[config.mk]
export PLATFORM = asap7
export DESIGN_NAME = dcache_ctrl
export DESIGN_NICKNAME = d
export VERILOG_FILES = /design/src/rtl/dcache_ctrl_pkg.sv /design/src/rtl/dcache_ctrl.sv
export SDC_FILE = /design/constraint.sdc
export NUM_CORES = 1
export LEC_CHECK = 0
export BUFFER_PORTS_ARGS = -buffer_cell BUFx4_ASAP7_75t_R
export CORE_AREA = 1 1 44.5 44.7
export CORNER = WC
export DETAILED_ROUTE_END_ITERATION = 12
export DIE_AREA = 0 0 45.5 45.7
export PLACE_DENSITY = 0.45
export SLEW_MARGIN = 25
export SYNTH_ARGS = -nofsm -noshare
export SYNTH_HDL_FRONTEND = slang
export SYNTH_SLANG_ARGS = --single-unit
[constraint.sdc]
# times in ps, capacitances in fF
create_clock -name clk -period 5110 [get_ports clk]
set_input_delay 1022 -clock clk [delete_from_list [all_inputs] [get_ports clk]]
set_output_delay 1022 -clock clk [all_outputs]
set_load 10 [all_outputs]
[src/rtl/dcache_ctrl_pkg.sv]
// rtl/dcache_ctrl_pkg.sv - shared geometry defaults and controller state encoding
package dcache_ctrl_pkg;

   localparam int DBLOCK_SIZE     = 32;
   localparam int DSET_INDEX_SIZE = 5;
   localparam int DTAG_SIZE       = 32 - DSET_INDEX_SIZE - $clog2(DBLOCK_SIZE);

   typedef enum logic [1:0] {
      DCTRL_IDLE    = 2'd0,
      DCTRL_WB      = 2'd1,
      DCTRL_REFILL  = 2'd2,
      DCTRL_INSTALL = 2'd3
   } dctrl_state_t;

endpackage

[src/rtl/dcache_ctrl.sv]
// rtl/dcache_ctrl.sv - data-cache sequencer: hit path, dirty writeback, refill, install
// and replay, plus wrapping hit/miss counters.
module dcache_ctrl
   import dcache_ctrl_pkg::*;
#(
   parameter int ADDR_W      = 32,
   parameter int BLOCK_BYTES = DBLOCK_SIZE,
   parameter int INDEX_W     = DSET_INDEX_SIZE,
   localparam int OFF_W      = $clog2(BLOCK_BYTES),
   localparam int TAG_W      = ADDR_W - INDEX_W - OFF_W,
   localparam int BB         = 8 * BLOCK_BYTES
) (
   input  logic                     clk,
   input  logic                     rst,
   input  logic                     cpu_ren,
   input  logic                     cpu_wen,
   input  logic [ADDR_W-1:0]        cpu_addr,
   input  logic [31:0]              cpu_wdata,
   input  logic [3:0]               cpu_be,
   output logic [31:0]              cpu_rdata,
   output logic                     cpu_stall,
   output logic                     sram_ren,
   output logic                     sram_wen,
   output logic                     sram_memWen,
   output logic [TAG_W+INDEX_W-1:0] sram_blockAddr,
   output logic [BLOCK_BYTES-1:0]   sram_bytesAccess,
   output logic [BB-1:0]            sram_dataIn,
   input  logic                     sram_hit,
   input  logic                     sram_dirty,
   input  logic [BB-1:0]            sram_dataOut,
   input  logic [TAG_W-1:0]         sram_victimTag,
   output logic                     mem_req,
   output logic                     mem_we,
   output logic [ADDR_W-1:0]        mem_addr,
   output logic [BB-1:0]            mem_wdata,
   input  logic [BB-1:0]            mem_rdata,
   input  logic                     mem_ack,
   output logic [31:0]              hit_cnt,
   output logic [31:0]              miss_cnt
);

   dctrl_state_t       state;
   logic [BB-1:0]      line_buf;
   logic [TAG_W-1:0]   req_tag;
   logic [INDEX_W-1:0] req_index;
   logic               replay;

   logic [TAG_W-1:0]   cpu_tag;
   logic [INDEX_W-1:0] cpu_index;
   logic [OFF_W-1:0]   word_sel;
   logic               req;
   logic               in_idle;
   logic               in_install;

   assign cpu_tag    = cpu_addr[ADDR_W-1 -: TAG_W];
   assign cpu_index  = cpu_addr[OFF_W +: INDEX_W];
   assign word_sel   = cpu_addr[OFF_W-1:0] >> 2;
   assign req        = cpu_ren | cpu_wen;
   assign in_idle    = (state == DCTRL_IDLE);
   assign in_install = (state == DCTRL_INSTALL);

   // The array sees CPU traffic only in IDLE; during a miss it is addressed by the latched request.
   assign sram_ren         = in_idle & cpu_ren & ~cpu_wen;
   assign sram_wen         = in_idle & cpu_wen;
   assign sram_blockAddr   = in_idle ? {cpu_tag, cpu_index} : {req_tag, req_index};
   assign sram_bytesAccess = in_install ? {BLOCK_BYTES{1'b1}}
                           : in_idle    ? (BLOCK_BYTES'(cpu_be) << {word_sel, 2'b00})
                           : {BLOCK_BYTES{1'b0}};
   assign sram_dataIn      = in_install ? line_buf : {(BLOCK_BYTES/4){cpu_wdata}};
   assign cpu_rdata        = sram_dataOut[{word_sel, 5'b00000} +: 32];
   assign cpu_stall        = ~in_idle | (req & ~sram_hit);

   always_ff @(posedge clk or posedge rst) begin
      if (rst) begin
         state       <= DCTRL_IDLE;
         hit_cnt     <= 32'd0;
         miss_cnt    <= 32'd0;
         mem_req     <= 1'b0;
         mem_we      <= 1'b0;
         mem_addr    <= '0;
         mem_wdata   <= '0;
         sram_memWen <= 1'b0;
         line_buf    <= '0;
         req_tag     <= '0;
         req_index   <= '0;
         replay      <= 1'b0;
      end else begin
         case (state)
            DCTRL_IDLE: begin
               replay <= 1'b0;
               if (req && sram_hit) begin
                  if (!replay) hit_cnt <= hit_cnt + 32'd1;
               end else if (req) begin
                  miss_cnt  <= miss_cnt + 32'd1;
                  req_tag   <= cpu_tag;
                  req_index <= cpu_index;
                  mem_req   <= 1'b1;
                  if (sram_dirty) begin
                     state     <= DCTRL_WB;
                     mem_we    <= 1'b1;
                     mem_addr  <= {sram_victimTag, cpu_index, {OFF_W{1'b0}}};
                     mem_wdata <= sram_dataOut;
                  end else begin
                     state    <= DCTRL_REFILL;
                     mem_we   <= 1'b0;
                     mem_addr <= {cpu_tag, cpu_index, {OFF_W{1'b0}}};
                  end
               end
            end
            DCTRL_WB: begin
               if (mem_ack) begin
                  state    <= DCTRL_REFILL;
                  mem_we   <= 1'b0;
                  mem_addr <= {req_tag, req_index, {OFF_W{1'b0}}};
               end
            end
            DCTRL_REFILL: begin
               if (mem_ack) begin
                  state       <= DCTRL_INSTALL;
                  line_buf    <= mem_rdata;
                  mem_req     <= 1'b0;
                  sram_memWen <= 1'b1;
               end
            end
            DCTRL_INSTALL: begin
               state       <= DCTRL_IDLE;
               sram_memWen <= 1'b0;
               replay      <= 1'b1;
            end
            default: state <= DCTRL_IDLE;
         endcase
      end
   end

endmodule

Word level (Yosys, flattened, before mapping)

Cells that the tools add are included.

Add/sub/neg operators: 2
Multipliers: 0
Div/mod/pow operators: 0
Order comparisons: 0
Equality and inequality tests: 7
Shift operators: 2
Multiplexer cells: 26
Bitwise operators: 11
Reductions and logical operators: 14

Operators with widths:

| kind                                                 | count |
|---|---|
| 2-to-1 mux 256 bit                                   | 1 |
| indexed part select 256 x 9 -> 32 bit                | 1 |
| 2-to-1 mux 32 bit                                    | 6 |
| adder 32 x 1 -> 32 bit (second input constant)       | 2 |
| one-hot mux 32 bit (2 select lines)                  | 1 |
| left shift 4 x 5 -> 32 bit                           | 1 |
| 2-to-1 mux 27 bit                                    | 1 |
| AND reduction 4 bit                                  | 4 |
| 2-to-1 mux 2 bit                                     | 5 |
| != test 2 bit (second input constant)                | 4 |
| one-hot mux 1 bit (2 select lines)                   | 4 |
| one-hot mux 2 bit (4 select lines)                   | 1 |
| nonzero test 2 bit                                   | 4 |
| 2-to-1 mux 1 bit                                     | 7 |
| AND reduction 3 bit                                  | 2 |
| inverter 1 bit                                       | 5 |
| bitwise AND 1 bit                                    | 4 |
| equality test 2 bit (second input constant)          | 2 |
| AND reduction 2 bit                                  | 2 |
| equality test 2 x 1 -> 1 bit (second input constant) | 1 |
| logical NOT 2 bit                                    | 1 |
| OR 1 bit                                             | 2 |
| logical AND 1 bit                                    | 1 |

Bits in registers: 641
Latch bits: 0
Memory bits (writable): 0
Memory bits (read-only): 0
Bits of input ports: 609
Logic and storage cells: 74
Memories: 0

Depth between registers and ports, before layout

Gate-level depths: netlist (run 1).

Depth after elaboration: 4
Mapped depth: 8
Depth with buffers taken out: 5

Least setup slack after synthesis (run 1)

OpenSTA, ideal clock, no wires.

Path kind: input-to-output
Start point: input port cpu_addr[3]
End point: output port cpu_rdata[10]
Data arrival time: 1372.3 ps
Data required time: 4088.0 ps
Path slack: 2715.7 ps
Cell stages on the path: 7
Path through: BUFx2 INVx1 BUFx2 BUFx2 BUFx2 AO21x1 AO21x1

Cells in the longest elaborated chain, start to end: 1

RTL lines:

| element                               | RTL line          | RTL |
|---|---|---|
| start: declaration                    | dcache_ctrl.sv:17 | `input logic [ADDR_W-1:0] cpu_addr,` |
| indexed part select 256 x 9 -> 32 bit | dcache_ctrl.sv:70 | `assign cpu_rdata = sram_dataOut[{word_sel, 5'b00000} +: 32];` |
| end: declaration                      | dcache_ctrl.sv:20 | `output logic [31:0] cpu_rdata,` |

No other way between the ends.

Worst setup path in the final report (run 1)

Start point: input port cpu_addr[3]
End point: output port cpu_rdata[16]

The elaborated chain is that of the path after synthesis.

==> flow_summary.yaml, run 1 <==
outcome:
  run_status: "complete, no violations"
placed_design:
  pre_cts_ws_ps: 2521
  place_area_um2: 653
  portBuffers: 1306
  gp_congestion: 0.608
  dp_hpwl_um: 17600
sta:
  finalSetupTns_ps: 0
  setup_viol_count_final: 0
  hold_violations: 0
  rsz0062_at_grt: "false"
  slew_viol_final: 0
  max-slew-margin-rel: 0.266
  post-route-period-util: 0.510
  fmax_mhz: 384
  finalWorstSetupSlack_ps: 2504
  fin_crit_ps: 2606
  skew_ps: 12.4
  tightest_slew_ps: 235
cts:
  postCtsHoldBufs: 0
  clk_pin_slew_ps: 21
  numCtsBuffers: 43
  cts_tree: "built"
  cts_setup_buffers: 0
  ctsResizeCount: 0
  clkLatencyLatePin_ps: 126
  htree_levels: 2
  cts_sinks: 636
  clock_path_buffers: 3
  cts_root_buffer: "BUFx16f"
die:
  die_h_um: 45.7
  die_w_um: 45.5
  coreArea_um2: 1890
  initial_utilization: 0.260
  io_pins: 1314
  dieArea_um2: 2080
  num_rows: 161
synth:
  syn_area_um2: 491
  synthCells: 3456
  ys.flop_type: "DFFASRHQNx1"
  synthArstFlopShare: 1.00
  synth_top_area_share: 0.491
  synth_area_leaders: "DFFASRHQNx1 (49%), OA21x2 (12%), AO21x1 (9.5%), NAND2x1 (6.6%), OAI21x1 (6.2%)"
  yosysSeqAreaShare: 0.491
  avgSynthCellArea_um2: 0.142
  ys_types: 26
  ys_ff_latch: 636
  ys.warnings.count: 1
  yosys.cell_count.top_type: "DFFASRHQNx1"
  synth_top_cell_by_area: "DFFASRHQNx1"
  synth_commonest_cells: "DFFASRHQNx1 (636), OA21x2 (569), AO21x1 (534)"
worst_hold_path:
  worstHoldStart: "mem_we"
  worstHoldPathType: "flop to flop"
global_routing:
  grt_pass1_vias: 36090
  grt_first_pass_wirelength_um: 29600
  overflow: 0
  grt_max_degree: 99
  grt_util_all_layers: 0.124
layout:
  stdcell_area_um2: 689
  drive_above_1_share: 0.456
  n_antenna_cell: 0
  area_delta_synth_final_pct: 40.2
  fin_nets: 5906
critical_path:
  crit_required_ps: 4088
  path_buf_inv: 8
  start_kind: "input port"
  r2r_end: "line_buf[1]"
  crit_path_cell_trace: "BUFx4, INVx4, BUFx16f, BUFx16f, BUFx3, BUFx10, BUFx12f, AO21x1, OR2x2, OA211x2, AO21x1, BUFx4"
  cp-startpoint: "cpu_addr[3]"
  cpPeakStageDelay_ps: 60
  crit_arrival_ps: 1584
  cp_slowest_cell: "OA211x2"
  r2r_slack_ps: 4273
  path_depth: 12
  crit_end: "cpu_rdata[16]"
  crit_family: "buffers and inverters"
  endpoint_kind: "output pin"
  crit_path_max_fanout: 30
  timing.rr.start: "state[0]"
  reg2regPathDepth: 7
  critPathKind: "input port to output pin"
power_and_ir_drop:
  fin_total_pwr_mw: 0.968
  ir_drop_mv: 0.720
  leakage_nw: 7450
  cellPowerDensity_nw_per_um2: 1410
route:
  wl_per_cell_um: 3.90
  vias_per_cell: 7.33
  ant_nets: 0
  route.detailed.drc: 0
  vias: 42033
  drt_iter0_markers: 778
  first_pass_iters: 4
  routed_wl_um: 22400
job:
  drv_cap: 0
-- power by group --
part | switching, mW | total (mW) | internal [mW]
logic | 0.387 | 0.613 | 0.221
registers | 0.0322 | 0.230 | 0.197
clock network | 0.0464 | 0.124 | 0.0773
-- layout by cell type (no fill, tap or decap), types with 13 or more instances in the layout --
master	synthesis	final
INVx1	359	355
BUFx3	2	21
BUFx10	0	13
OA211x2	59	59
XNOR2x2	58	58
OA21x2	569	569
OR2x2	43	43
AND2x2	191	191
BUFx24	0	41
OR3x1	32	31
BUFx4	0	1305
OR4x1	31	31
OAI21x1	260	260
DFFASRHQNx1	636	636
TIEHIx1	1	636
BUFx16f	0	32
AO21x1	534	534
NAND2x1	373	373
BUFx2	261	23
NOR2x1	14	14
BUFx5	0	18
-- per-layer routing --
| layer | GRT usage | up-vias | wire length, µm | part of all wire |
|---|---|---|---|---|
| M2 | 0.247 | 23929 | 7470 | 0.33 |
| M4 | 0.0958 | 763 | 3720 | 0.17 |
| M5 | 0.0623 | 8 | 1890 | 0.085 |
| M7 | 0 | - | 6 | 0.00027 |
| M3 | 0.216 | 2882 | 9290 | 0.42 |
| M6 | 0 | 2 | 0 | 0 |
| M1 | - | 14449 | - | - |
-- final cells by class --
| type | instances | area, µm² |
|---|---|---|
| fill | 9558 | 1200 |
| sequential | 636 | 241 |
| multi-input combinational | 2196 | 215 |
| timing repair buffer | 1420 | 153 |
| tie | 641 | 28.0 |
| clock buffer | 69 | 22.5 |
| inverter | 359 | 15.8 |
| tap | 403 | 11.8 |
| clock inverter | 10 | 0.860 |
-- metrics by stage --
stage | hold slack (ps) | cells | utilization
5_1_grt | 86.5 | 5734 | 0.365
3_5_place_dp | 84.0 | 5610 | 0.346
4_1_cts | 85.3 | 5689 | 0.358
6_report | 84.4 | 5734 | 0.365
2_1_floorplan | 80.1 | 4095 | -
3_3_place_gp | 84.1 | 5596 | 0.344
-- cells by family after synthesis --
family	after synthesis	synth area share
AO/OA/AOI/OAI	1426	0.290
XOR/XNOR	59	0.0193
buffers and inverters	622	0.0710
flip-flops	636	0.491
other	2	0.000178
AND/OR/NAND/NOR	711	0.129
-- sequential cells by signal, summed over array words and instances (netlist names) --
signal       cells
miss_cnt        32
mem_we           1
hit_cnt         32
mem_wdata      256
mem_req          1
replay           1
req_index        5
req_tag         22
sram_memWen      1
line_buf       256
state            2
mem_addr        27
-- worst min-delay path by stage --
stage / endpoint / cells after the start
floorplan: mem_we / 1
global placement: mem_we / 1
detailed placement: mem_we / 1
CTS: mem_we / 1
global route: mem_we / 1
finish: mem_we / 1
No activity file was read; power rests on OpenSTA's default activity.
==> run 2: changes to the inputs <==
==> constraint.sdc (replaced) <==
# times in ps, capacitances in fF
create_clock -name clk -period 2430 [get_ports clk]
set_input_delay 486 -clock clk [delete_from_list [all_inputs] [get_ports clk]]
set_output_delay 486 -clock clk [all_outputs]
set_load 10 [all_outputs]
==> run 2 against run 1 <==
Global-route usage is essentially flat. Worst setup slack lost 1700 ps. Non-clock buffer count shrank 27. Register-to-register slack lost 2800 ps.
==> flow_summary.yaml, run 2 (synthesis gave the netlist of run 1 again) <==
route:
  route.detailed.drc: 0
  vias: 42179
  ant_nets: 0
  wl_m4_um: 3610
  wl_m2_um: 7520
  routed_wl_um: 22500
  drt_iter0_markers: 756
  wl_per_cell_um: 3.94
  vias_per_cell: 7.39
  first_pass_iters: 4
  m3_length_um: 9410
cts:
  postCtsHoldBufs: 0
  htree_levels: 2
  clkLatencyLatePin_ps: 123
  clock_path_buffers: 3
  clk_pin_slew_ps: 20
  cts_sinks: 636
  cts_setup_buffers: 0
  cts_root_buffer: "BUFx16f"
  cts_tree: "built"
  ctsResizeCount: 0
  numCtsBuffers: 42
layout:
  mostFrequentLayoutCells: "BUFx4 (1,305), DFFASRHQNx1 (636), TIEHIx1 (636)"
  area_delta_synth_final_pct: 38.8
  drive_above_1_share: 0.453
  final_cells: 5704
  n_antenna_cell: 0
  reg.largest.list: "line_buf: 256 flops, mem_wdata: 256 flops"
  fin_nets: 5878
  final_common_cell: "BUFx4"
sta:
  fin_crit_ps: 1583
  slew_viol_final: 0
  tightest_slew_ps: 246
  rsz0062_at_grt: "false"
  max-slew-margin-rel: 0.230
  skew_ps: 13.2
  finalSetupTns_ps: 0
  post-route-period-util: 0.651
  fmax_mhz: 632
  hold_violations: 0
  setup_viol_count_final: 0
outcome:
  run_status: "complete, no violations"
global_routing:
  grt_pass1_vias: 36582
  overflow: 0
  grt_util_all_layers: 0.124
  grt_first_pass_wirelength_um: 29700
  grt_max_degree: 93
placed_design:
  portBuffers: 1306
  dp_hpwl_um: 17700
  dp.cells: 5601
  gp_congestion: 0.606
critical_path:
  crit_required_ps: 1944
  endpoint_kind: "output pin"
  cp_slowest_cell: "BUFx3"
  crit_path_cell_trace: "BUFx4, BUFx2, BUFx3, AND2x2, AO21x1, AND2x2, AO21x1, AO21x1, BUFx4"
  crit_path_max_fanout: 45
  crit_arrival_ps: 1097
  cpPeakStageDelay_ps: 124
  start_kind: "input port"
  critPathMostFrequentCell: "AO21x1"
  path_buf_inv: 4
  critPathKind: "input port to output pin"
  crit_family: "buffers and inverters"
die:
  die_w_um: 45.5
  num_rows: 161
  dieArea_um2: 2080
  io_pins: 1314
  coreArea_um2: 1890
  initial_utilization: 0.260
  die_h_um: 45.7
power_and_ir_drop:
  cellPowerDensity_nw_per_um2: 2950
  leakage_nw: 7280
  ir_drop_mv: 1.27
job:
  drv_cap: 0
worst_hold_path:
  worstHoldPathType: "flop to flop"
-- run 2: cell types whose count changed in the layout (fill, tap and decap cells not counted), sizes merged --
cell / change
INV: -4
BUF: -26
-- run 2: routing by layer --
layer / vias to the layer above / part of all wire / track usage
M4: 748 / 0.16 / 0.0929
M1: 14391 / - / -
M5: 10 / 0.085 / 0.0627
M3: 2819 / 0.42 / 0.219
M6: 0 / 0.00049 / 0
M2: 24211 / 0.33 / 0.247
M7: - / 0 / 0
-- run 2: path summary, 6_finish.rpt --
kind	from	to	slack, ps	depth (start not counted)
max	cpu_addr[2]	cpu_rdata[4]	847	9
min	mem_we	mem_we	85	1
max reg2reg	state[1]	mem_wdata[15]	1520	11
min reg2reg	mem_we	mem_we	85	1
max in group asynchronous	rst	line_buf[61]	1607	7
min in group asynchronous	rst	mem_addr[10]	387	2
-- run 2: per-stage QoR --
step / area (µm²) / hold slack, ps / worst slack, ps / total power [mW] / util
6_report: 682 / 84.9 / 847 / 2.01 / 0.361
5_1_grt: 682 / 89.6 / 825 / 2.08 / 0.361
4_1_cts: 675 / 85.8 / 861 / 2.02 / 0.357
3_5_place_dp: 652 / 84.8 / 863 / 1.77 / 0.345
3_3_place_gp: 651 / 83.4 / 859 / 1.76 / 0.344
2_1_floorplan: 519 / 80.1 / 390 / 1.41 / -
-- run 2: layout make-up --
type / instances / area (µm²)
tie cells: 641 / 28.0
fillers: 9535 / 1210
well taps: 403 / 11.8
repair buffers: 1393 / 147
inverters: 359 / 15.9
flip-flops and latches: 636 / 241
clock inverters: 6 / 0.612
clock buffers: 70 / 22.1
multi-input cells: 2196 / 215
-- run 2: where the power goes --
group          leakage, nW  internal [mW]  total, mW  switching [mW]
sequential            1650          0.413      0.483          0.0679
combinational         5130          0.459       1.28           0.813
clock                  492          0.158      0.254          0.0956
total                 7280           1.03       2.01           0.977
==> run 3: changes to the inputs <==
==> constraint.sdc (replaced) <==
# times in ps, capacitances in fF
create_clock -name clk -period 1593 [get_ports clk]
set_input_delay 318.6 -clock clk [delete_from_list [all_inputs] [get_ports clk]]
set_output_delay 318.6 -clock clk [all_outputs]
set_load 10 [all_outputs]
==> run 3 against run 2 <==
Flip-flop and latch count stayed put. Cell count hardly changed. First-iteration DRC count is 5.3% lower. Core utilization is 0.054 points higher. Register-to-register slack worse by 650 ps. Global-route usage is 0.078 points higher. Clock power is 53% higher. Sequential share of layout area is 0.053 points lower. Clock skew is 1.9 ps higher. Worst setup slack worse by 390 ps. Design area is 0.15% higher. Non-clock buffer count is 6 higher. Critical path type unchanged.
==> flow_summary.yaml, run 3 (synthesis gave the netlist of run 1 again) <==
outcome:
  run_status: "complete, no violations"
sta:
  setup_viol_count_final: 0
  fin_crit_ps: 1137
  skew_ps: 15.1
  hold_violations: 0
  fmax_mhz: 879
  slew_viol_final: 0
  post-route-period-util: 0.714
  rsz0062_at_grt: "false"
  tightest_slew_ps: 227
  finalSetupTns_ps: 0
  max-slew-margin-rel: 0.290
cts:
  postCtsHoldBufs: 0
  clock_path_buffers: 3
  htree_levels: 2
  clkLatencyLatePin_ps: 129
  cts_setup_buffers: 0
  ctsResizeCount: 0
  cts_root_buffer: "BUFx16f"
  cts_sinks: 636
  numCtsBuffers: 43
  clk_pin_slew_ps: 22
  cts_tree: "built"
critical_path:
  r2r_slack_ps: 869
  crit_path_cell_trace: "BUFx4, INVx4, BUFx6f, AO21x1, AND2x2, AO21x1, AO21x1, BUFx4"
  cp_slowest_cell: "INVx4"
  timing.rr.start: "state[0]"
  critPathKind: "input port to output pin"
  crit_path_max_fanout: 53
  r2r_end: "line_buf[67]"
  start_kind: "input port"
  cpPeakStageDelay_ps: 94
  critPathMostFrequentCell: "AO21x1"
  reg2regPathDepth: 8
  endpoint_kind: "output pin"
  crit_arrival_ps: 819
  crit_required_ps: 1274
route:
  vias: 42018
  wl_per_cell_um: 3.95
  wl_m2_um: 7280
  drt_iter0_markers: 716
  m3_length_um: 9330
  ant_nets: 0
  wl_m4_um: 3880
  route.detailed.drc: 0
  routed_wl_um: 22500
  first_pass_iters: 4
  vias_per_cell: 7.36
power_and_ir_drop:
  cellPowerDensity_nw_per_um2: 4500
  ir_drop_mv: 2.08
  leakage_nw: 7310
die:
  dieArea_um2: 2080
  io_pins: 1314
  die_w_um: 45.5
  num_rows: 161
  die_h_um: 45.7
  coreArea_um2: 1890
  initial_utilization: 0.260
worst_hold_path:
  worstHoldStart: "mem_we"
  min_to: "mem_we"
  hold_depth: 1
  worstHoldPathType: "flop to flop"
global_routing:
  grt_util_all_layers: 0.125
  overflow: 0
  grt_max_degree: 90
  grt_pass1_vias: 36561
  grt_first_pass_wirelength_um: 29800
placed_design:
  dp.cells: 5611
  portBuffers: 1306
  dp_hpwl_um: 17700
  gp_congestion: 0.605
layout:
  multi_input_area_um2: 215
  n_antenna_cell: 0
  area_delta_synth_final_pct: 39.0
  mostFrequentLayoutCells: "BUFx4 (1,305), DFFASRHQNx1 (636), TIEHIx1 (636)"
  final_cells: 5707
  reg.largest.list: "line_buf: 256 flops, mem_wdata: 256 flops"
  fin_nets: 5885
  final_common_cell: "BUFx4"
  final_core_util: 0.361
  drive_above_1_share: 0.453
  ff_latch_area_um2: 241
  fill_cells: 9538
job:
  drv_cap: 0
## run 3: cell count changes in the layout (fill, tap and decap cells not counted), sizes merged
cell  before   now
INV      365   367
BUF     1463  1464
## run 3: worst max-delay path, delay by kind of cell
family	cells	cell delay, ps
AOI/OAI and AO/OA	3	126
buffers and inverters	4	308
and+or+nand+nor	1	29
## run 3: layout make-up
type	instances	area share
inverter	359	0.0233
clock inverter	8	0.00113
tap	403	0.0172
clock buffer	65	0.0320
tie	641	0.0411
timing repair buffer	1399	0.217
sequential	636	0.353
multi-input combinational	2196	0.315
## run 3: worst max path at each step
stage                            from          endpoint  slack, ps  cells after the start
after floorplan                   rst        hit_cnt[0]        246                      1
after global placement    cpu_addr[3]     cpu_rdata[27]        456                      8
after detailed placement  cpu_addr[3]     cpu_rdata[27]        451                      8
after CTS                    state[1]  sram_dataIn[158]        375                      6
after global routing         state[1]  sram_dataIn[158]        409                      6
final                     cpu_addr[2]     cpu_rdata[24]        456                      8
## run 3: power by group
group / switching, mW / leakage [nW] / internal [mW]
logic: 1.24 / 5160 / 0.700
clock network: 0.147 / 494 / 0.241
registers: 0.104 / 1650 / 0.631
total: 1.49 / 7310 / 1.57
## run 3: layer usage
metal  share of wire  vias up  track usage
M4              0.17      780        0.101
M2              0.32    24004        0.241
M3              0.41     2811        0.218
M6            0.0012        2      0.00133
M5             0.089       20       0.0654
M7           0.00075        -     0.000844
M1                 -    14401            -
## run 3: per-stage QoR
step	total power, mW	instance area, µm²	setup slack [ps]	hold WS [ps]
after floorplan	2.15	519	246	80.1
after global placement	2.69	652	456	83.8
final	3.07	683	456	84.8
after detailed placement	2.69	653	451	84.5
after CTS	3.08	676	375	84.8
after global routing	3.16	683	409	86.6
